## config.mk

```make
export PLATFORM = ihp-sg13g2
export DESIGN_NAME = conv5x5_engine_flat
export DESIGN_NICKNAME = d
export VERILOG_FILES = /design/src/rtl/conv5x5_engine_if.sv /design/src/rtl/conv5x5_engine.sv /design/src/flat_wrapper.sv
export SDC_FILE = /design/constraint.sdc
export NUM_CORES = 1
export LEC_CHECK = 0
export ABC_AREA = 1
export BUFFER_PORTS_ARGS = -buffer_cell sg13g2_buf_4
export CAP_MARGIN = 10
export CELL_PAD_IN_SITES_DETAIL_PLACEMENT = 2
export CELL_PAD_IN_SITES_GLOBAL_PLACEMENT = 2
export CORE_MARGIN = 22
export CORE_UTILIZATION = 44
export CTS_BUF_LIST = sg13g2_buf_2 sg13g2_buf_4 sg13g2_buf_8
export CTS_CLUSTER_DIAMETER = 60
export DETAILED_ROUTE_END_ITERATION = 10
export HOLD_SLACK_MARGIN = 0.02
export PLACE_DENSITY_LB_ADDON = 0.1
export SLEW_MARGIN = 25
export SYNTH_ARGS = -nofsm -noshare
export SYNTH_HDL_FRONTEND = slang
export SYNTH_SLANG_ARGS = --single-unit
```

## constraint.sdc

```tcl
create_clock -name clk -period 11.45 [get_ports clk]
set_input_delay 2.29 -clock clk [delete_from_list [all_inputs] [get_ports clk]]
set_output_delay 2.29 -clock clk [all_outputs]
set_load 0.1 [all_outputs]
```

## src/rtl/conv5x5_engine_if.sv

```systemverilog
// Handshake and coefficient-write bus for conv5x5_engine: window in, coefficient writes,
// filtered pixel out.
interface conv5x5_engine_if #(
   parameter int unsigned COEF_W = 6
);
   logic [99:0]              data_chunk;
   logic                     chunk_valid;
   logic                     chunk_ready;
   logic                     coef_we;
   logic [4:0]               coef_addr;
   logic signed [COEF_W-1:0] coef_data;
   logic [3:0]               pixel_out;
   logic                     pixel_valid;
   logic                     out_ready;

   modport master (
      output data_chunk, chunk_valid, coef_we, coef_addr, coef_data, out_ready,
      input  chunk_ready, pixel_out, pixel_valid
   );

   modport slave (
      input  data_chunk, chunk_valid, coef_we, coef_addr, coef_data, out_ready,
      output chunk_ready, pixel_out, pixel_valid
   );
endinterface

```

## src/rtl/conv5x5_engine.sv

```systemverilog
// 5x5 convolution engine: one kernel row per MAC cycle, then shift/clamp to a 4-bit pixel.
// Define CONV_ABS_EN to clamp the magnitude of the shifted sum instead of flooring at 0.
module conv5x5_engine #(
   parameter int          SHIFT  = 4,
   parameter int unsigned COEF_W = 6
) (
   input logic             clk,
   input logic             reset,
   conv5x5_engine_if.slave bus
);
   typedef enum logic [1:0] {StIdle, StMac, StNorm, StOut} state_e;

   state_e                   state_q, state_d;
   logic [99:0]              win_q;
   logic signed [COEF_W-1:0] coef_q [25];
   logic signed [COEF_W-1:0] kern_q [25];
   logic signed [15:0]       acc_q;
   logic [2:0]               row_q;
   logic [3:0]               pix_q;
   logic                     valid_q;

   logic                     coef_wr;
   logic signed [15:0]       row_sum;
   logic signed [15:0]       shifted;
   logic signed [15:0]       mag;
   logic [3:0]               pix_d;
   logic [4:0]               idx;
   logic [3:0]               pix;
   logic signed [COEF_W-1:0] cf;
   logic signed [15:0]       pix_ext;
   logic signed [15:0]       cf_ext;

   assign coef_wr         = (state_q == StIdle) && bus.coef_we && (bus.coef_addr < 5'd25);
   assign bus.chunk_ready = reset && (state_q == StIdle);
   assign bus.pixel_out   = pix_q;
   assign bus.pixel_valid = valid_q;

   always_comb begin
      state_d = state_q;
      unique case (state_q)
         StIdle:  if (bus.chunk_valid) state_d = StMac;
         StMac:   if (row_q == 3'd4) state_d = StNorm;
         StNorm:  state_d = StOut;
         StOut:   if (bus.out_ready) state_d = StIdle;
         default: state_d = StIdle;
      endcase
   end

   always_comb begin
      row_sum = '0;
      idx     = '0;
      pix     = '0;
      cf      = '0;
      pix_ext = '0;
      cf_ext  = '0;
      for (int c = 0; c < 5; c++) begin
         idx     = 5'(row_q) * 5'd5 + 5'(c);
         pix     = win_q[{idx, 2'b00} +: 4];
         cf      = kern_q[idx];
         pix_ext = {12'b0, pix};
         cf_ext  = {{(16 - COEF_W){cf[COEF_W-1]}}, cf};
         row_sum = row_sum + pix_ext * cf_ext;
      end
   end

   always_comb begin
      shifted = acc_q >>> SHIFT;
`ifdef CONV_ABS_EN
      mag = (shifted < 0) ? -shifted : shifted;
`else
      mag = (shifted < 0) ? 16'sd0 : shifted;
`endif
      pix_d = (mag > 16'sd15) ? 4'd15 : mag[3:0];
   end

   always_ff @(posedge clk) begin
      if (!reset) state_q <= StIdle;
      else        state_q <= state_d;
   end

   always_ff @(posedge clk) begin
      if (!reset) begin
         acc_q   <= '0;
         row_q   <= '0;
         pix_q   <= '0;
         valid_q <= 1'b0;
         for (int k = 0; k < 25; k++) coef_q[k] <= '0;
         coef_q[12] <= COEF_W'(16);
      end else begin
         if (coef_wr) coef_q[bus.coef_addr] <= bus.coef_data;
         unique case (state_q)
            StIdle: begin
               if (bus.chunk_valid) begin
                  win_q  <= bus.data_chunk;
                  // Snapshot the kernel so a same-edge coefficient write cannot leak in.
                  kern_q <= coef_q;
                  acc_q  <= '0;
                  row_q  <= '0;
               end
            end
            StMac: begin
               acc_q <= acc_q + row_sum;
               row_q <= row_q + 3'd1;
            end
            StNorm: begin
               pix_q   <= pix_d;
               valid_q <= 1'b1;
            end
            StOut: if (bus.out_ready) valid_q <= 1'b0;
            default: ;
         endcase
      end
   end
endmodule

```

## src/flat_wrapper.sv

```systemverilog
// flat-port wrapper written by rule: the top's interface ports become plain ports
module conv5x5_engine_flat 
#(
   parameter int          SHIFT  = 4,
   parameter int unsigned COEF_W = 6
)
  (clk, reset, bus_data_chunk, bus_chunk_valid, bus_coef_we, bus_coef_addr, bus_coef_data, bus_out_ready, bus_chunk_ready, bus_pixel_out, bus_pixel_valid);
  conv5x5_engine_if #(.COEF_W(COEF_W)) bus_i ();
  input logic clk;
  input logic reset;
  input wire logic [$bits(bus_i.data_chunk)-1:0] bus_data_chunk;
  input wire logic [$bits(bus_i.chunk_valid)-1:0] bus_chunk_valid;
  input wire logic [$bits(bus_i.coef_we)-1:0] bus_coef_we;
  input wire logic [$bits(bus_i.coef_addr)-1:0] bus_coef_addr;
  input wire logic [$bits(bus_i.coef_data)-1:0] bus_coef_data;
  input wire logic [$bits(bus_i.out_ready)-1:0] bus_out_ready;
  output wire logic [$bits(bus_i.chunk_ready)-1:0] bus_chunk_ready;
  output wire logic [$bits(bus_i.pixel_out)-1:0] bus_pixel_out;
  output wire logic [$bits(bus_i.pixel_valid)-1:0] bus_pixel_valid;
  assign bus_i.data_chunk = bus_data_chunk;
  assign bus_i.chunk_valid = bus_chunk_valid;
  assign bus_i.coef_we = bus_coef_we;
  assign bus_i.coef_addr = bus_coef_addr;
  assign bus_i.coef_data = bus_coef_data;
  assign bus_i.out_ready = bus_out_ready;
  assign bus_chunk_ready = bus_i.chunk_ready;
  assign bus_pixel_out = bus_i.pixel_out;
  assign bus_pixel_valid = bus_i.pixel_valid;
  conv5x5_engine #(.SHIFT(SHIFT), .COEF_W(COEF_W)) u_core (.clk(clk), .reset(reset), .bus(bus_i));
endmodule
```

## ihp-sg13g2_excerpts/config.mk

```make
# Excerpt of ihp-sg13g2/config.mk
# A value set with ?= is a default, which the design's own settings replace.
export DONT_USE_CELLS += \
sg13g2_lgcp_1 \
sg13g2_sighold \
sg13g2_slgcp_1 \
sg13g2_dfrbp_2
export CORE_MARGIN ?= 17.5
export PLACE_DENSITY ?= 0.65
export MIN_ROUTING_LAYER    ?= Metal2
export MAX_ROUTING_LAYER    ?= Metal5
```

## ihp-sg13g2_excerpts/tech.lef

```lef
# Excerpt of ihp-sg13g2/lef/sg13g2_tech.lef
LAYER Metal2
  TYPE ROUTING ;
  DIRECTION VERTICAL ;
  PITCH 0.48 ;
  WIDTH 0.20 ;
END Metal2
LAYER Metal3
  TYPE ROUTING ;
  DIRECTION HORIZONTAL ;
  PITCH 0.42 ;
  WIDTH 0.20 ;
END Metal3
LAYER Metal4
  TYPE ROUTING ;
  DIRECTION VERTICAL ;
  PITCH 0.48 ;
  WIDTH 0.20 ;
END Metal4
LAYER Metal5
  TYPE ROUTING ;
  DIRECTION HORIZONTAL ;
  PITCH 0.42 ;
  WIDTH 0.20 ;
END Metal5
# Excerpt of ihp-sg13g2/lef/sg13g2_stdcell.lef
SITE CoreSite
  CLASS CORE ;
  SIZE 0.48 BY 3.78 ;
END CoreSite
```

## ihp-sg13g2_excerpts/setRC.tcl

```tcl
# Excerpt of ihp-sg13g2/setRC.tcl
# Resistance in kohm and capacitance in pF, per um of wire. Final timing uses extracted values instead.
set_layer_rc -layer Metal2 -resistance 2.53519E-03 -capacitance 1.69121E-04
set_layer_rc -layer Metal3 -resistance 1.54329E-03 -capacitance 1.82832E-04
set_layer_rc -layer Metal4 -resistance 6.31424E-04 -capacitance 1.66454E-04
set_layer_rc -layer Metal5 -resistance 6.84051E-04 -capacitance 8.57431E-05
set_wire_rc -signal -resistance 2.07259E-03 -capacitance 1.73072E-04
set_wire_rc -clock -resistance 2.48603E-03 -capacitance 1.44812E-04
```

## ihp-sg13g2_excerpts/cells.lib

```liberty
/* Parts of the Liberty data used for synthesis and timing (excerpt, values as in the source).
   Cells: for some kinds of gate, the type with the most instances after synthesis (run 1). It also
   covers part of the worst setup path after layout (run 1). Some of that path's arcs have their
   delay table, in full. Further tables are examples, with their first few index points only. Other
   cells, attributes and tables are omitted. */
/* ihp-sg13g2/lib/sg13g2_stdcell_typ_1p20V_25C.lib */
library (sg13g2_stdcell_typ_1p20V_25C) {
  delay_model : table_lookup;
  capacitive_load_unit (1,pf);
  leakage_power_unit : "1pW";
  time_unit : "1ns";
  voltage_unit : "1V";
  nom_temperature : 25;
  nom_voltage : 1.2;
  operating_conditions (sg13g2_stdcell_typ_1p20V_25C) {
    process : 1;
    temperature : 25;
    voltage : 1.2;
  }
  power_lut_template (POWER_7x7ds1) {
    variable_1 : input_transition_time;
    variable_2 : total_output_net_capacitance;
  }
  lu_table_template (TIMING_DELAY_7x7ds1) {
    variable_1 : input_net_transition;
    variable_2 : total_output_net_capacitance;
  }
  power_lut_template (passive_POWER_7x1ds1) {
    variable_1 : input_transition_time;
  }
  cell (sg13g2_a21oi_1) {
    area : 9.072;
    cell_leakage_power : 114.477;
    pin (Y) {
      direction : "output";
      function : "!((A1*A2)+B1)";
    }
    pin (A1) {
      direction : "input";
      capacitance : 0.00301392;
    }
    pin (A2) {
      direction : "input";
      capacitance : 0.00304949;
    }
    pin (B1) {
      direction : "input";
      capacitance : 0.00287829;
    }
  }
  cell (sg13g2_buf_1) {
    area : 7.2576;
    pin (X) {
      direction : "output";
      function : "A";
      timing () {
        related_pin : "A";
        timing_sense : positive_unate;
        timing_type : combinational;
        cell_rise (TIMING_DELAY_7x7ds1) {
          index_1 ("0.0186, 0.0966, 0.174, 0.3294, 0.6408, 1.263, 2.5074");
          index_2 ("0.001, 0.0234, 0.039, 0.0648, 0.108, 0.18, 0.3");
          values ( \
            "0.0497009, 0.115315, 0.158891, 0.230819, 0.350969, 0.551218, 0.884669", \
            "0.0829743, 0.149228, 0.192875, 0.26469, 0.385024, 0.585176, 0.91895", \
            "0.103788, 0.170779, 0.214343, 0.286279, 0.406452, 0.606907, 0.940268", \
            "0.132908, 0.202704, 0.246186, 0.317797, 0.437829, 0.63809, 0.971759", \
            "0.172056, 0.249008, 0.292117, 0.363637, 0.483223, 0.683356, 1.01661", \
            "0.224761, 0.315172, 0.358203, 0.429152, 0.5489, 0.747993, 1.08054", \
            "0.295565, 0.406667, 0.45348, 0.525325, 0.64542, 0.845755, 1.1786" \
          );
        }
      }
    }
    pin (A) {
      direction : "input";
      capacitance : 0.00226339;
    }
  }
  cell (sg13g2_dfrbpq_1) {
    area : 48.9888;
    cell_leakage_power : 510.516;
    pin (Q) {
      direction : "output";
      function : "IQ";
    }
    pin (CLK) {
      direction : "input";
      capacitance : 0.00276968;
      internal_power () {
        rise_power (passive_POWER_7x1ds1) {
          index_1 ("0.0186, 0.0966");
          values ( \
            "0.0110468, 0.0106605" \
          );
        }
      }
    }
    pin (D) {
      direction : "input";
      capacitance : 0.00141962;
    }
    pin (RESET_B) {
      direction : "input";
      capacitance : 0.00508666;
    }
    ff (IQ,IQN) {
      clear : "RESET_B'";
      clocked_on : "CLK";
      next_state : "D";
    }
  }
  cell (sg13g2_inv_1) {
    area : 5.4432;
    cell_leakage_power : 63.0032;
    pin (Y) {
      direction : "output";
      function : "!(A)";
    }
    pin (A) {
      direction : "input";
      capacitance : 0.00286745;
    }
  }
  cell (sg13g2_nand2_1) {
    area : 7.2576;
    cell_leakage_power : 81.2456;
    pin (Y) {
      direction : "output";
      function : "!(A*B)";
      internal_power () {
        related_pin : "B";
        rise_power (POWER_7x7ds1) {
          index_1 ("0.0186, 0.0966");
          index_2 ("0.001, 0.0234, 0.039");
          values ( \
            "0.00191815, 0.00206323, 0.00203896", \
            "0.00176814, 0.00192937, 0.00193448" \
          );
        }
      }
    }
    pin (A) {
      direction : "input";
      capacitance : 0.00288593;
    }
    pin (B) {
      direction : "input";
      capacitance : 0.00297812;
    }
  }
  cell (sg13g2_o21ai_1) {
    area : 9.072;
    cell_leakage_power : 126.64;
    pin (Y) {
      direction : "output";
      function : "!((A1+A2)*B1)";
    }
    pin (A1) {
      direction : "input";
      capacitance : 0.00337155;
    }
    pin (A2) {
      direction : "input";
      capacitance : 0.0033406;
    }
    pin (B1) {
      direction : "input";
      capacitance : 0.00320963;
    }
  }
  cell (sg13g2_xnor2_1) {
    area : 14.5152;
    pin (Y) {
      direction : "output";
      function : "!(A^B)";
      timing () {
        related_pin : "A";
        timing_sense : non_unate;
        timing_type : combinational;
        cell_rise (TIMING_DELAY_7x7ds1) {
          index_1 ("0.0186, 0.0966, 0.174, 0.3294, 0.6408, 1.263, 2.5074");
          index_2 ("0.001, 0.0234, 0.039, 0.0648, 0.108, 0.18, 0.3");
          values ( \
            "0.0543961, 0.186415, 0.276347, 0.425112, 0.673708, 1.0878, 1.77715", \
            "0.0819378, 0.218583, 0.308879, 0.457737, 0.706543, 1.12047, 1.81123", \
            "0.0990472, 0.246367, 0.337443, 0.486359, 0.735361, 1.15033, 1.8393", \
            "0.12188, 0.295512, 0.392438, 0.544284, 0.793939, 1.20834, 1.89846", \
            "0.150674, 0.374493, 0.486539, 0.652652, 0.911142, 1.32857, 2.01918", \
            "0.186094, 0.487448, 0.627663, 0.825129, 1.11529, 1.55645, 2.25615", \
            "0.232454, 0.638056, 0.827124, 1.08221, 1.43543, 1.94333, 2.70026" \
          );
        }
      }
    }
    pin (A) {
      direction : "input";
      capacitance : 0.00562179;
    }
    pin (B) {
      direction : "input";
      capacitance : 0.00508831;
    }
  }
}
```

# Yosys cells after proc, flatten, opt, wreduce, memory -nomap -nowiden
# Index checks and enable logic that the tools add are counted.
# classes
addsub	10
multipliers	6
bitwise_logic	6
mux	30
n_lt_le_gt_ge	10
shift	5
reduce_logical	11
eq_ne	7
# op_table
op	n
variable part select 100 x 8 -> 4 bit	5
binary-select mux 6 bit (select 5 bit)	5
bitwise mux 150 bit	1
adder 16 bit	5
2-to-1 mux 6 bit	11
multiplier 5 x 6 -> 11 bit	5
greater-or-equal comparator 6 bit, second input constant	6
inverter 5 -> 6 bit	6
2-to-1 mux 16 bit	2
one-hot mux 16 bit (2 select lines)	1
demux 6 bit (select 5 bit)	1
> comparator 16 x 5 -> 1 bit, second input constant	1
< comparator 12 x 1 -> 1 bit, second input constant	1
adder 5 x 2 -> 5 bit, second input constant	2
one-hot mux 2 bit (4 select lines)	1
< comparator 6 x 1 -> 1 bit, second input constant	1
2-to-1 mux 2 bit	3
one-hot mux 3 bit (2 select lines)	1
AND reduction 3 bit	2
adder 5 x 1 -> 5 bit, second input constant	1
adder 5 x 3 -> 5 bit, second input constant	1
< comparator 5 bit, second input constant	1
multiplier 3 x 3 -> 5 bit, second input constant	1
== test 2 bit, second input constant	2
13 further kinds	19
# totals
ff_bits	426
word_cells	141
in_bits	116
out_inout_bits	6

# Depth between registers and ports, before layout
# Gate-level depths: netlist (run 1).
# depth
word_depth	13
ltp_mapped	64

# Worst setup path after synthesis (run 1)
# Ideal clock, no wire load.
# synth_path
path_kind	input-to-output
startpoint	input port reset
endpoint	output port bus_chunk_ready
path_slack_ps	5719
t_arrival_ps	3441
required_ps	9160
path_buffers	2
path_stages	4
path_cell_list	buf_1 -> inv_1 -> buf_8 -> nor3_1
# synth_between
elab_chain_len	1
# synth_lines
element	line	rtl
from (decl)	flat_wrapper.sv:10	input logic reset;
logical AND 1 bit	conv5x5_engine.sv:34	assign bus.chunk_ready = reset && (state_q == StIdle);
to (decl)	flat_wrapper.sv:17	output wire logic [$bits(bus_i.chunk_ready)-1:0] bus_chunk_ready;
# Every way passes these cells.

# Worst setup path after layout (run 1)
# layout_path
startpoint	register u_core.row_q[0]
endpoint	register u_core.acc_q[15]
# layout_between
elab_chain_len	13
# layout_lines
element	line	rtl
from (decl)	conv5x5_engine.sv:18	logic [2:0] row_q;
from (signal assigned)	conv5x5_engine.sv:103	row_q <= row_q + 3'd1;
multiplier 3 x 3 -> 5 bit *	conv5x5_engine.sv:57	idx = 5'(row_q) * 5'd5 + 5'(c);
adder 5 x 1 -> 5 bit	conv5x5_engine.sv:57	
inverter 5 -> 6 bit (implied by the code)	conv5x5_engine.sv:59	cf = kern_q[idx];
binary-select mux 6 bit (select 5 bit)	conv5x5_engine.sv:59	
2-to-1 mux 6 bit (implied by the code) (2 in a row)	conv5x5_engine.sv:59	
multiplier 5 x 6 -> 11 bit	conv5x5_engine.sv:62	row_sum = row_sum + pix_ext * cf_ext;
adder 16 bit (3 in a row)	conv5x5_engine.sv:62	
adder 16 bit *	conv5x5_engine.sv:62	
adder 16 bit *	conv5x5_engine.sv:102	acc_q <= acc_q + row_sum;
one-hot mux 16 bit (2 select lines) *	conv5x5_engine.sv:91	unique case (state_q)
to (signal assigned)	conv5x5_engine.sv:102	
to (decl)	conv5x5_engine.sv:17	logic signed [15:0] acc_q;
# Every way passes the cells marked *; elsewhere a longest branch is shown, timed or not. The select of a mux whose other input is x is not followed.
# A chain may end at the register's enable or synchronous reset.

# The excerpt's cells in the synthesized netlist (run 1)
# synth_cell_usage
cell_type	n	total_area_um2
nand2_1	930	6749.6
o21ai_1	497	4508.8
a21oi_1	467	4236.6
dfrbpq_1	426	20869.2
inv_1	423	2302.5
buf_1	150	1088.6
xnor2_1	121	1756.3
types not in the excerpt (32)	1537	17823.2
all cells	4551	59334.8

# Cell delays on the worst setup path of the routed design (run 1)
# With extracted wires. A load is pins plus wire; the timer also models wire resistance, so a delay can differ from the table's value at that load.
# layout_launch
path_kind	reg-to-reg
launch_clock_arrival_ns	0.3728
# layout_arcs
cell_type	pins	edge_in_out	input_wire_delay_ns	input_transition_ns	load_cap_pF	arc_delay_ns
dfrbpq_1	CLK -> Q	rise -> rise	0.0000	0.0294	0.0363	0.2620
buf_1	A -> X	rise -> rise	0.0002	0.1523	0.0597	0.2647
buf_1	A -> X	rise -> rise	0.0024	0.2474	0.0573	0.2797
xnor2_1	A -> Y	rise -> rise	0.0003	0.2379	0.0703	0.5407
buf_1	A -> X	rise -> rise	0.0004	0.5953	0.0494	0.3140
buf_1	A -> X	rise -> rise	0.0008	0.2078	0.0466	0.2416
nor2_1	A -> Y	rise -> fall	0.0016	0.1950	0.0047	0.0850
nor3_1	B -> Y	fall -> rise	0.0000	0.0558	0.0050	0.1196
nor2_1	A -> Y	rise -> fall	0.0000	0.1195	0.0060	0.0732
a21oi_1	B1 -> Y	fall -> rise	0.0001	0.0467	0.0498	0.3424
nor2_2	A -> Y	rise -> fall	0.0027	0.4273	0.0109	0.1294
nand2_2	A -> Y	fall -> rise	0.0001	0.0917	0.0205	0.0755
[16 not listed]	n/a	n/a	n/a	n/a	n/a	n/a
nand2_2	A -> Y	rise -> fall	0.0001	0.0424	0.0105	0.0562
nand2_2	A -> Y	fall -> rise	0.0001	0.0454	0.0111	0.0432
nand2_2	A -> Y	rise -> fall	0.0001	0.0418	0.0179	0.0732
nand3_1	A -> Y	fall -> rise	0.0003	0.0659	0.0081	0.0640
nand2_2	A -> Y	rise -> fall	0.0001	0.0756	0.0148	0.0779
nand2_2	A -> Y	fall -> rise	0.0002	0.0625	0.0078	0.0428
nand3_1	A -> Y	rise -> fall	0.0001	0.0408	0.0206	0.1732
nand2_2	A -> Y	fall -> rise	0.0003	0.1883	0.0118	0.0769
nand4_1	A -> Y	rise -> fall	0.0001	0.0612	0.0071	0.1215
nand3_1	A -> Y	fall -> rise	0.0000	0.1152	0.0042	0.0650
nand3_1	B -> Y	rise -> fall	0.0000	0.0493	0.0073	0.1025
a21oi_2	A1 -> Y	fall -> rise	0.0001	0.1152	0.0021	0.0738
# layout_capture
t_arrival_ns	6.5514
required_ns	11.6957
path_slack_ns	5.1443

==> impl_metrics.tcl, run 1 <==
set metrics [dict create \
    outcome "finished with violations" \
    violations "fanout limit" \
    route.detailed.drc 0 \
    maxCapViolCount 0 \
    cts_num_sinks 426 \
    hold_viol_final 0 \
    clkLatencyLatePin_ns 0.41 \
    max_stage_delay_ns 0.54 \
    vdd_drop_max_mv 12.9 \
    fin_setup_tns_ns 0 \
    ys_ff_latch 426 \
    yosysTopAreaCellShare_pct 35.2 \
    endpoint_kind "flop" \
    viasPerCell 5.97 \
    stdcell_count 5209 \
    die_w_um 411 \
    cts_setup_buffers 0 \
    cp-start-kind "flop" \
    h-tree-depth 4 \
    cp.arrival_ns 6.55 \
    grt_pass1_vias 33400 \
    io_pins 122 \
    grt_overflow 0 \
    fin_crit_ns 6.31 \
    postCtsHoldBufs 0 \
    path_buf_inv 4 \
    rsz0062_at_grt "false" \
    synthCells 4551 \
    fin_skew_ns 0.0504 \
    cp_top_family "simple AND/OR/NAND/NOR gates" \
    layout-drive-gt1-share_pct 9.64 \
    synth_top_cell_by_area "dfrbpq_1" \
    hold_path.class "reg -> reg" \
    n_antenna_cell 0 \
    avgRoutedWirePerCell_um 32.1 \
    fp.coreArea_mm2 0.133 \
    crit_type "reg -> reg" \
    clock.fmax_mhz 159 \
    cts_tree "done" \
    area_growth_pct 7.73 \
    drv_slew 0 \
    cts_made_buffers 87 \
    num_rows 96 \
    start_util_pct 44.6 \
    fanout_violations 1 \
    root_buffer "buf_8" \
    power_density_mw_per_mm2 143 \
    dp_hpwl_um 140000 \
    clock_path_buffers 3 \
    worst_pin_slew_ns 0.732 \
    avgSynthCellArea_um2 13.0 \
    netlist_area_mm2 0.0593 \
    gp_congestion 0.532 \
    crit_path_top_delay_cell "xnor2_1" \
    antenna_found_initial 0 \
    post_cts_resized 0 \
    port_buffers 121 \
    clk_pin_slew_ns 0.03 \
    num_vias 31100 \
    route.final.wire_length_um 167000 \
    dr.pass1.iters 5 \
    ys.warnings.count 1 \
    drtIter0Drc 1674 \
    fin_nets 5280 \
    die-area_mm2 0.169 \
    power_leakage_nw 4440 \
    period_share_pct 55.1 \
    grtUsageTotal_pct 12.7 \
    crit_required_ns 11.70 \
    slew_headroom_pct 70.8 \
    grt_max_degree 17 \
    post_dp_cell_area_mm2 0.0612 \
    dp_cells 5075 \
    yosys-top-cells-area "dfrbpq_1 35%, nand2_1 11%, o21ai_1 7.6%, a21oi_1 7.1%, nand3_1 4.3%" \
    seq_area_frac_synth_pct 35.2 \
    grt_pass1_wl_um 250000 \
    synth.distinct_cells 39 \
    setup_violations 0 \
    design_area_mm2 0.0639 \
    cp_max_fo 8 \
    dieHeight_um 411 \
    nWellTaps 0 \
    crit_path_frequent_cell "nand2_2" \
    ant_nets 0 \
]
-- layout make-up --
type                    instances  area (um^2)
clock buffers                 104         2450
clock inverters                30          292
fillers                      9298        69200
inverters                     462         2670
multi-input cells            3334        30600
flip-flops and latches        426        20900
tie cells                     426         3090
repair buffers                427         3980
-- worst register-to-register path, delay by kind of cell (launching register included) --
family,cells,stage delay [ns]
DFF,1,0.26
and+or+nand+nor,24,2.57
buffers and inverters,4,1.09
xor gates and xnor gates,7,1.54
AOI/OAI and AO/OA,4,0.69
-- layer usage --
layer	track usage [%]	part of all wire [%]	up-vias	wire, um
Metal5	0	0.013	-	22
Metal4	1.18	5.0	2	8310
Metal3	19.6	43	658	71900
Metal2	31.3	52	14600	87200
Metal1	-	-	15800	-
-- layout by cell type (no fill, tap or decap) --
master	netlist	layout
nand2_1	930	930
o21ai_1	497	497
a21oi_1	467	467
inv_1	423	434
dfrbpq_1	426	426
tiehi	1	426
nor2_1	312	312
buf_1	150	306
nand3_1	283	283
nand2_2	135	135
nand2b_1	133	133
xnor2_1	121	121
buf_4	36	121
buf_8	60	104
mux2_1	82	82
nor2b_1	57	57
xor2_1	50	50
nor2_2	41	41
a22oi_1	39	39
nor3_1	36	36
a21o_1	31	31
inv_2	25	30
a21oi_2	26	26
and2_1	24	24
inv_4	11	19
nand3b_1	16	16
nand4_1	15	15
a221oi_1	14	14
nand2b_2	10	10
inv_8	2	8
nor2b_2	5	5
or2_1	4	4
nor4_1	3	3
inv_16	1	1
or3_1	1	1
nor3_2	1	1
or2_2	1	1
-- kinds of logic after synthesis --
group | after synthesis | share of synthesized area, %
multiplexers | 82 | 2.51
flip-flops | 426 | 35.2
XOR/XNOR | 171 | 4.18
AND/OR/NAND/NOR | 2007 | 27.7
AO/OA/AOI/OAI | 1074 | 17.1
other | 1 | 0.0122
buffers and inverters | 790 | 13.3
-- power by group --
part	switching (mW)	internal, mW	total (mW)
Combinational	3.59	2.05	5.63
Clock	0.478	0.687	1.17
Sequential	0.0825	2.27	2.35
Total	4.15	5.01	9.16
-- state kept, by name (all words and copies together), names as in the netlist --
signal / count
u_core.win_q: 100
u_core.state_q: 2
u_core.row_q: 3
u_core.coef_q: 150
u_core.acc_q: 16
u_core.bus.pixel_out: 4
u_core.bus.pixel_valid: 1
u_core.kern_q: 150
-- cell usage after synthesis, drive strengths merged --
library cell / instances
o21ai: 497
nand3b: 16
nor2: 353
nor4: 3
tiehi: 1
or3: 1
and2: 24
or2: 5
buf: 328
a21oi: 493
a22oi: 39
dfrbpq: 426
nor3: 37
mux2: 82
inv: 462
xor2: 50
nor2b: 62
xnor2: 121
nand4: 15
nand2: 1065
a221oi: 14
nand2b: 143
a21o: 31
nand3: 283
-- per-stage QoR --
stage | hold slack, ns | setup slack, ns | utilization, % | total power, mW
2_1_floorplan | 0.268 | 5.72 | - | 6.95
3_3_place_gp | 0.278 | 5.53 | 46.0 | 7.74
3_5_place_dp | 0.283 | 5.31 | 46.0 | 7.98
4_1_cts | 0.292 | 5.28 | 48.0 | 9.16
5_1_grt | 0.286 | 4.67 | 48.0 | 9.94
6_report | 0.289 | 5.14 | 48.0 | 9.16
-- path summary, 6_finish.rpt --
| check | startpoint | to | slack (ns) | depth (start not counted) |
|---|---|---|---|---|
| max | u_core.row_q[0] | u_core.acc_q[15] | 5.14 | 39 |
| min | u_core.kern_q[135] | u_core.kern_q[135] | 0.29 | 2 |
| max reg2reg | u_core.row_q[0] | u_core.acc_q[15] | 5.14 | 39 |
| min reg2reg | u_core.kern_q[135] | u_core.kern_q[135] | 0.29 | 2 |
(Power assumes the default switching activity.)
==> run 2, diff against run 1 <==
CORE_UTILIZATION = 37   (was 44)
clock period = 5.6 ns   (was 11.45 ns; I/O delays follow)
==> run 2 against run 1 <==
  * The flow still finishes with violations (fanout limit)
  * Clock power increased by 100%
  * Sequential cell count did not move
  * Critical path depth grew 8
==> impl_metrics.tcl, run 2 (same netlist as run 1, synthesis figures left out) <==
set metrics [dict create \
    whs_path_depth 2 \
    dr.pass1.iters 5 \
    die-area_mm2 0.198 \
    avgRoutedWirePerCell_um 32.2 \
    nWellTaps 0 \
    reg2reg_to "u_core.acc_q[15]" \
    grtUsageTotal_pct 11.2 \
    cp-start-kind "flop" \
    p_total_mw 19.0 \
    crit_required_ns 5.86 \
    port_buffers 121 \
    dp_worst_setup_slack_ns -0.0346 \
    grt_pass1_vias 32800 \
    grt_pass1_wl_um 252000 \
    power_density_mw_per_mm2 291 \
    fin_nets 5401 \
    clk_pin_slew_ns 0.03 \
    cp_max_fo 8 \
    dp_hpwl_um 145000 \
    dieHeight_um 444 \
    io_pins 122 \
    layout-drive-gt1-share_pct 11.5 \
    num_rows 105 \
    clock.fmax_mhz 196 \
    hold_path.class "reg -> reg" \
    fanout_violations 1 \
    fillerInstances 11300 \
    grt_max_degree 17 \
    h-tree-depth 4 \
    outcome "finished with violations" \
    rr_worst_depth 47 \
    cts_made_buffers 87 \
    area_growth_pct 9.94 \
    setup_ws_ns 0.487 \
    route.final.wire_length_um 172000 \
    endpoint_kind "flop" \
    fin_crit_ns 5.11 \
    max_stage_delay_ns 0.27 \
    fp.coreArea_mm2 0.159 \
    grt_overflow 0 \
    num_vias 30900 \
    layout_common_cells "921 x nand2_1, 497 x o21ai_1, 460 x a21oi_1, 433 x inv_1, 426 x tiehi" \
    cp.arrival_ns 5.38 \
    hold_end "u_core.kern_q[88]" \
    layout_commonest_cell "nand2_1" \
    clock_path_buffers 3 \
    crit_type "reg -> reg" \
    slew_headroom_pct 70.8 \
    n_antenna_cell 0 \
    viasPerCell 5.81 \
    violations "fanout limit" \
    drv_slew 0 \
    root_buffer "buf_8" \
    cts_tree "done" \
    route.detailed.drc 0 \
    reg_top3 "u_core.coef_q (150), u_core.kern_q (150), u_core.win_q (100)" \
    fin_skew_ns 0.0215 \
    worst_pin_slew_ns 0.733 \
    regToRegSetupSlack_ns 0.49 \
    cts_num_sinks 426 \
    period_share_pct 91.3 \
    ant_nets 0 \
    crit_path_frequent_cell "nand3_1" \
    die_w_um 444 \
    r2r_start "u_core.row_q[0]" \
    antenna_found_initial 2 \
    start_util_pct 37.3 \
    gp_congestion 0.522 \
    maxCapViolCount 0 \
    crit_path_top_delay_cell "dfrbpq_2" \
    drtIter0Drc 1746 \
    hold_viol_final 0 \
    hold_start "u_core.kern_q[88]" \
    vdd_drop_max_mv 31.1 \
    clkLatencyLatePin_ns 0.40 \
    setup_violations 0 \
    power_leakage_nw 5960 \
]
-- run 2: changes by cell type in the layout (fill, tap and decap cells not counted), moves of 5 or more --
cell	change
buf_2	+53
buf_1	+41
buf_4	+21
nand2_1	-9
nand2_2	+9
buf_8	+8
a21oi_1	-7
a21oi_2	+7
inv_8	-6
nor2_1	-5
nor2_2	+5
-- run 2: worst max-delay path by stage --
stage,startpoint,endpoint,slack [ns],cells after the start
6_report,u_core.row_q[0],u_core.acc_q[15],0.49,47
5_1_grt,u_core.row_q[0],u_core.acc_q[15],-0.04,54
4_1_cts,u_core.row_q[0],u_core.acc_q[15],0.03,50
3_5_place_dp,u_core.row_q[0],u_core.acc_q[15],-0.03,44
3_3_place_gp,u_core.row_q[2],u_core.acc_q[15],0.15,44
2_1_floorplan,u_core.row_q[0],u_core.acc_q[15],1.53,46
-- run 2: per-layer routing --
layer | vias to the layer above | wire length (um) | part of all wire [%] | GRT usage (%)
Metal5 | - | 87 | 0.051 | 0
Metal4 | 6 | 4260 | 2.5 | 0.238
Metal3 | 430 | 75800 | 44 | 18.0
Metal2 | 14400 | 91700 | 53 | 27.4
Metal1 | 16100 | - | - | -
-- run 2: critical path: cells and delay by family, from the launching register on --
family | cells | cell delay [ns]
AOI/OAI and AO/OA | 5 | 0.76
xor gates and xnor gates | 1 | 0.10
buffers and inverters | 10 | 1.08
DFF | 1 | 0.27
and+or+nand+nor | 31 | 2.75
-- run 2: area by class of cell --
type	count	area (um^2)	share of cell area [%]
sequential	426	20900	32.0
inverter	462	2680	4.11
multi-input combinational	3334	30700	47.0
timing repair buffer	548	5200	7.97
clock buffer	106	2500	3.83
clock inverter	26	200	0.306
tie	426	3090	4.74
-- run 2: timing repair --
action,in CTS,in global routing
hold endpoints to repair,0,0
hold buffers,0,0
cloned,0,0
endpoints found under the setup margin,2,7
resized for setup,0,69
setup buffers,1,72
pin swaps,1,42
-- run 2: per-stage QoR --
step / instances / utilization, % / setup TNS, ns / hold WS, ns / area (um^2)
after detailed placement: 5123 / 38.8 / -0.0356 / 0.281 / 61600
after floorplan: 4976 / - / 0 / 0.268 / 62400
after global placement: 5123 / 38.8 / 0 / 0.279 / 61600
after CTS: 5256 / 40.5 / 0 / 0.291 / 64300
after global routing: 5328 / 41.1 / -0.0585 / 0.306 / 65200
final: 5328 / 41.1 / 0 / 0.289 / 65200
-- run 2: power breakdown --
group / total (mW) / switching [mW] / internal [mW]
logic: 11.8 / 7.33 / 4.46
registers: 4.81 / 0.168 / 4.64
clock network: 2.37 / 0.948 / 1.41
==> run 3, diff against run 2 <==
==> constraint.sdc (replaced) <==
create_clock -name clk -period 5.6 [get_ports clk]
set_input_delay 0.84 -clock clk [delete_from_list [all_inputs] [get_ports clk]]
set_output_delay 0.84 -clock clk [all_outputs]
set_load 0.1 [all_outputs]
==> run 3 against run 2 <==
  * The flow still finishes with violations (fanout limit)
  * Via count grew 0.72%
  * Wire length up 0.84%
  * Clock skew is 0.015 ns higher
  * Largest cell class unchanged
==> impl_metrics.tcl, run 3 (same netlist as run 1, synthesis figures left out) <==
set metrics [dict create \
    outcome "finished with violations" \
    violations "fanout limit" \
    multi_input_area_mm2 0.0308 \
    worst_pin_slew_ns 0.725 \
    antenna_found_initial 0 \
    power_leakage_nw 5940 \
    cp.arrival_ns 5.31 \
    crit_path_top_delay_cell "dfrbpq_2" \
    io_pins 122 \
    num_vias 31200 \
    slew_headroom_pct 71.1 \
    grtUsageTotal_pct 11.2 \
    die_w_um 444 \
    grt_util_metal2_pct 27.6 \
    area_growth_pct 10.9 \
    viasPerCell 5.81 \
    grt_use_metal3_pct 17.8 \
    p_total_mw 19.0 \
    fin_crit_ns 5.05 \
    dieHeight_um 444 \
    maxCapViolCount 0 \
    fillerInstances 11300 \
    cts_num_sinks 426 \
    endpoint_kind "flop" \
    setup_violations 0 \
    clock_path_buffers 3 \
    design_area_mm2 0.0658 \
    route.detailed.drc 0 \
    power_density_mw_per_mm2 289 \
    dp_hpwl_um 146000 \
    cts_tree "done" \
    hold_viol_final 0 \
    use_metal4_pct 0.134 \
    n_antenna_cell 0 \
    drtIter0Drc 1502 \
    h-tree-depth 4 \
    reg_top3 "u_core.coef_q (150), u_core.kern_q (150), u_core.win_q (100)" \
    layout_common_cells "914 x nand2_1, 497 x o21ai_1, 456 x a21oi_1, 432 x inv_1, 426 x tiehi" \
    rr_worst_depth 47 \
    hold_path.class "reg -> reg" \
    fp.coreArea_mm2 0.159 \
    start_util_pct 37.3 \
    fin_nets 5431 \
    postCtsHoldBufs 0 \
    crit_path_frequent_cell "nand3_1" \
    num_rows 105 \
    vdd_drop_max_mv 32.2 \
    cp_max_fo 8 \
    drv_slew 0 \
    avgRoutedWirePerCell_um 32.3 \
    regArea_mm2 0.0209 \
    nWellTaps 0 \
    ant_nets 0 \
    die-area_mm2 0.198 \
    max_stage_delay_ns 0.23 \
    hold_slack_ns 0.294 \
    globalRoute.busiestLayer "Metal2" \
    fin_skew_ns 0.0364 \
    layout_commonest_cell "nand2_1" \
    grt_overflow 0 \
    post_dp_cell_area_mm2 0.0616 \
    layout-drive-gt1-share_pct 12.4 \
    period_share_pct 90.2 \
    crit_required_ns 5.86 \
    fanout_violations 1 \
    clock.fmax_mhz 198 \
    clkLatencyLatePin_ns 0.42 \
    crit_type "reg -> reg" \
    grt_pass1_wl_um 252000 \
    route.final.wire_length_um 173000 \
    grt_max_degree 17 \
    cp-start-kind "flop" \
    clk_pin_slew_ns 0.03 \
    gp_congestion 0.513 \
    port_buffers 121 \
    cts_made_buffers 87 \
    root_buffer "buf_8" \
    fin_setup_tns_ns 0 \
    dr.pass1.iters 5 \
    grt_pass1_vias 32900 \
    whs_path_depth 2 \
]
run 3: area by class of cell:
cell class | instances | share of cell area (%)
inverter | 462 | 4.08
clock inverter | 30 | 0.452
sequential | 426 | 31.7
clock buffer | 104 | 3.73
timing repair buffer | 578 | 8.52
multi-input combinational | 3334 | 46.8
tie | 426 | 4.70
run 3: metrics by stage:
stage / std cells / setup WS, ns / util [%]
5_1_grt: 5360 / -0.0868 / 41.4
3_5_place_dp: 5121 / -0.0343 / 38.8
4_1_cts: 5259 / 0.123 / 40.5
3_3_place_gp: 5121 / 0.121 / 38.8
2_1_floorplan: 4976 / 1.53 / -
6_report: 5360 / 0.552 / 41.4
run 3: where the power goes:
group          internal (mW)  switching, mW  total, mW
Combinational           4.49           7.35       11.8
Sequential              4.64          0.162       4.80
Clock                   1.41          0.986       2.40
Total                   10.5           8.50       19.0
run 3: path summary, 6_finish.rpt:
path | start | end | slack (ns)
setup / recovery | u_core.row_q[0] | u_core.acc_q[15] | 0.55
hold / removal | u_core.kern_q[88] | u_core.kern_q[88] | 0.29
setup reg to reg | u_core.row_q[0] | u_core.acc_q[15] | 0.55
hold reg to reg | u_core.kern_q[88] | u_core.kern_q[88] | 0.29
run 3: worst max-delay path, delay by kind of cell, from the launching register on:
| kind | cells | cell delay [ns] |
|---|---|---|
| AOI/OAI and AO/OA | 6 | 0.65 |
| buffers and inverters | 9 | 1.13 |
| and+or+nand+nor | 31 | 2.83 |
| DFF | 1 | 0.23 |
| xor gates and xnor gates | 1 | 0.08 |
run 3: metal layers:
layer   up-vias  routed length, um
Metal2    14500              92400
Metal1    16200                  -
Metal5        -                 49
Metal3      514              75900
Metal4        2               4890
run 3: repair_timing:
action	4_1_cts	5_1_grt
setup endpoints to repair	2	8
setup buffers	4	101
resized for setup	1	118
pin swaps	1	82
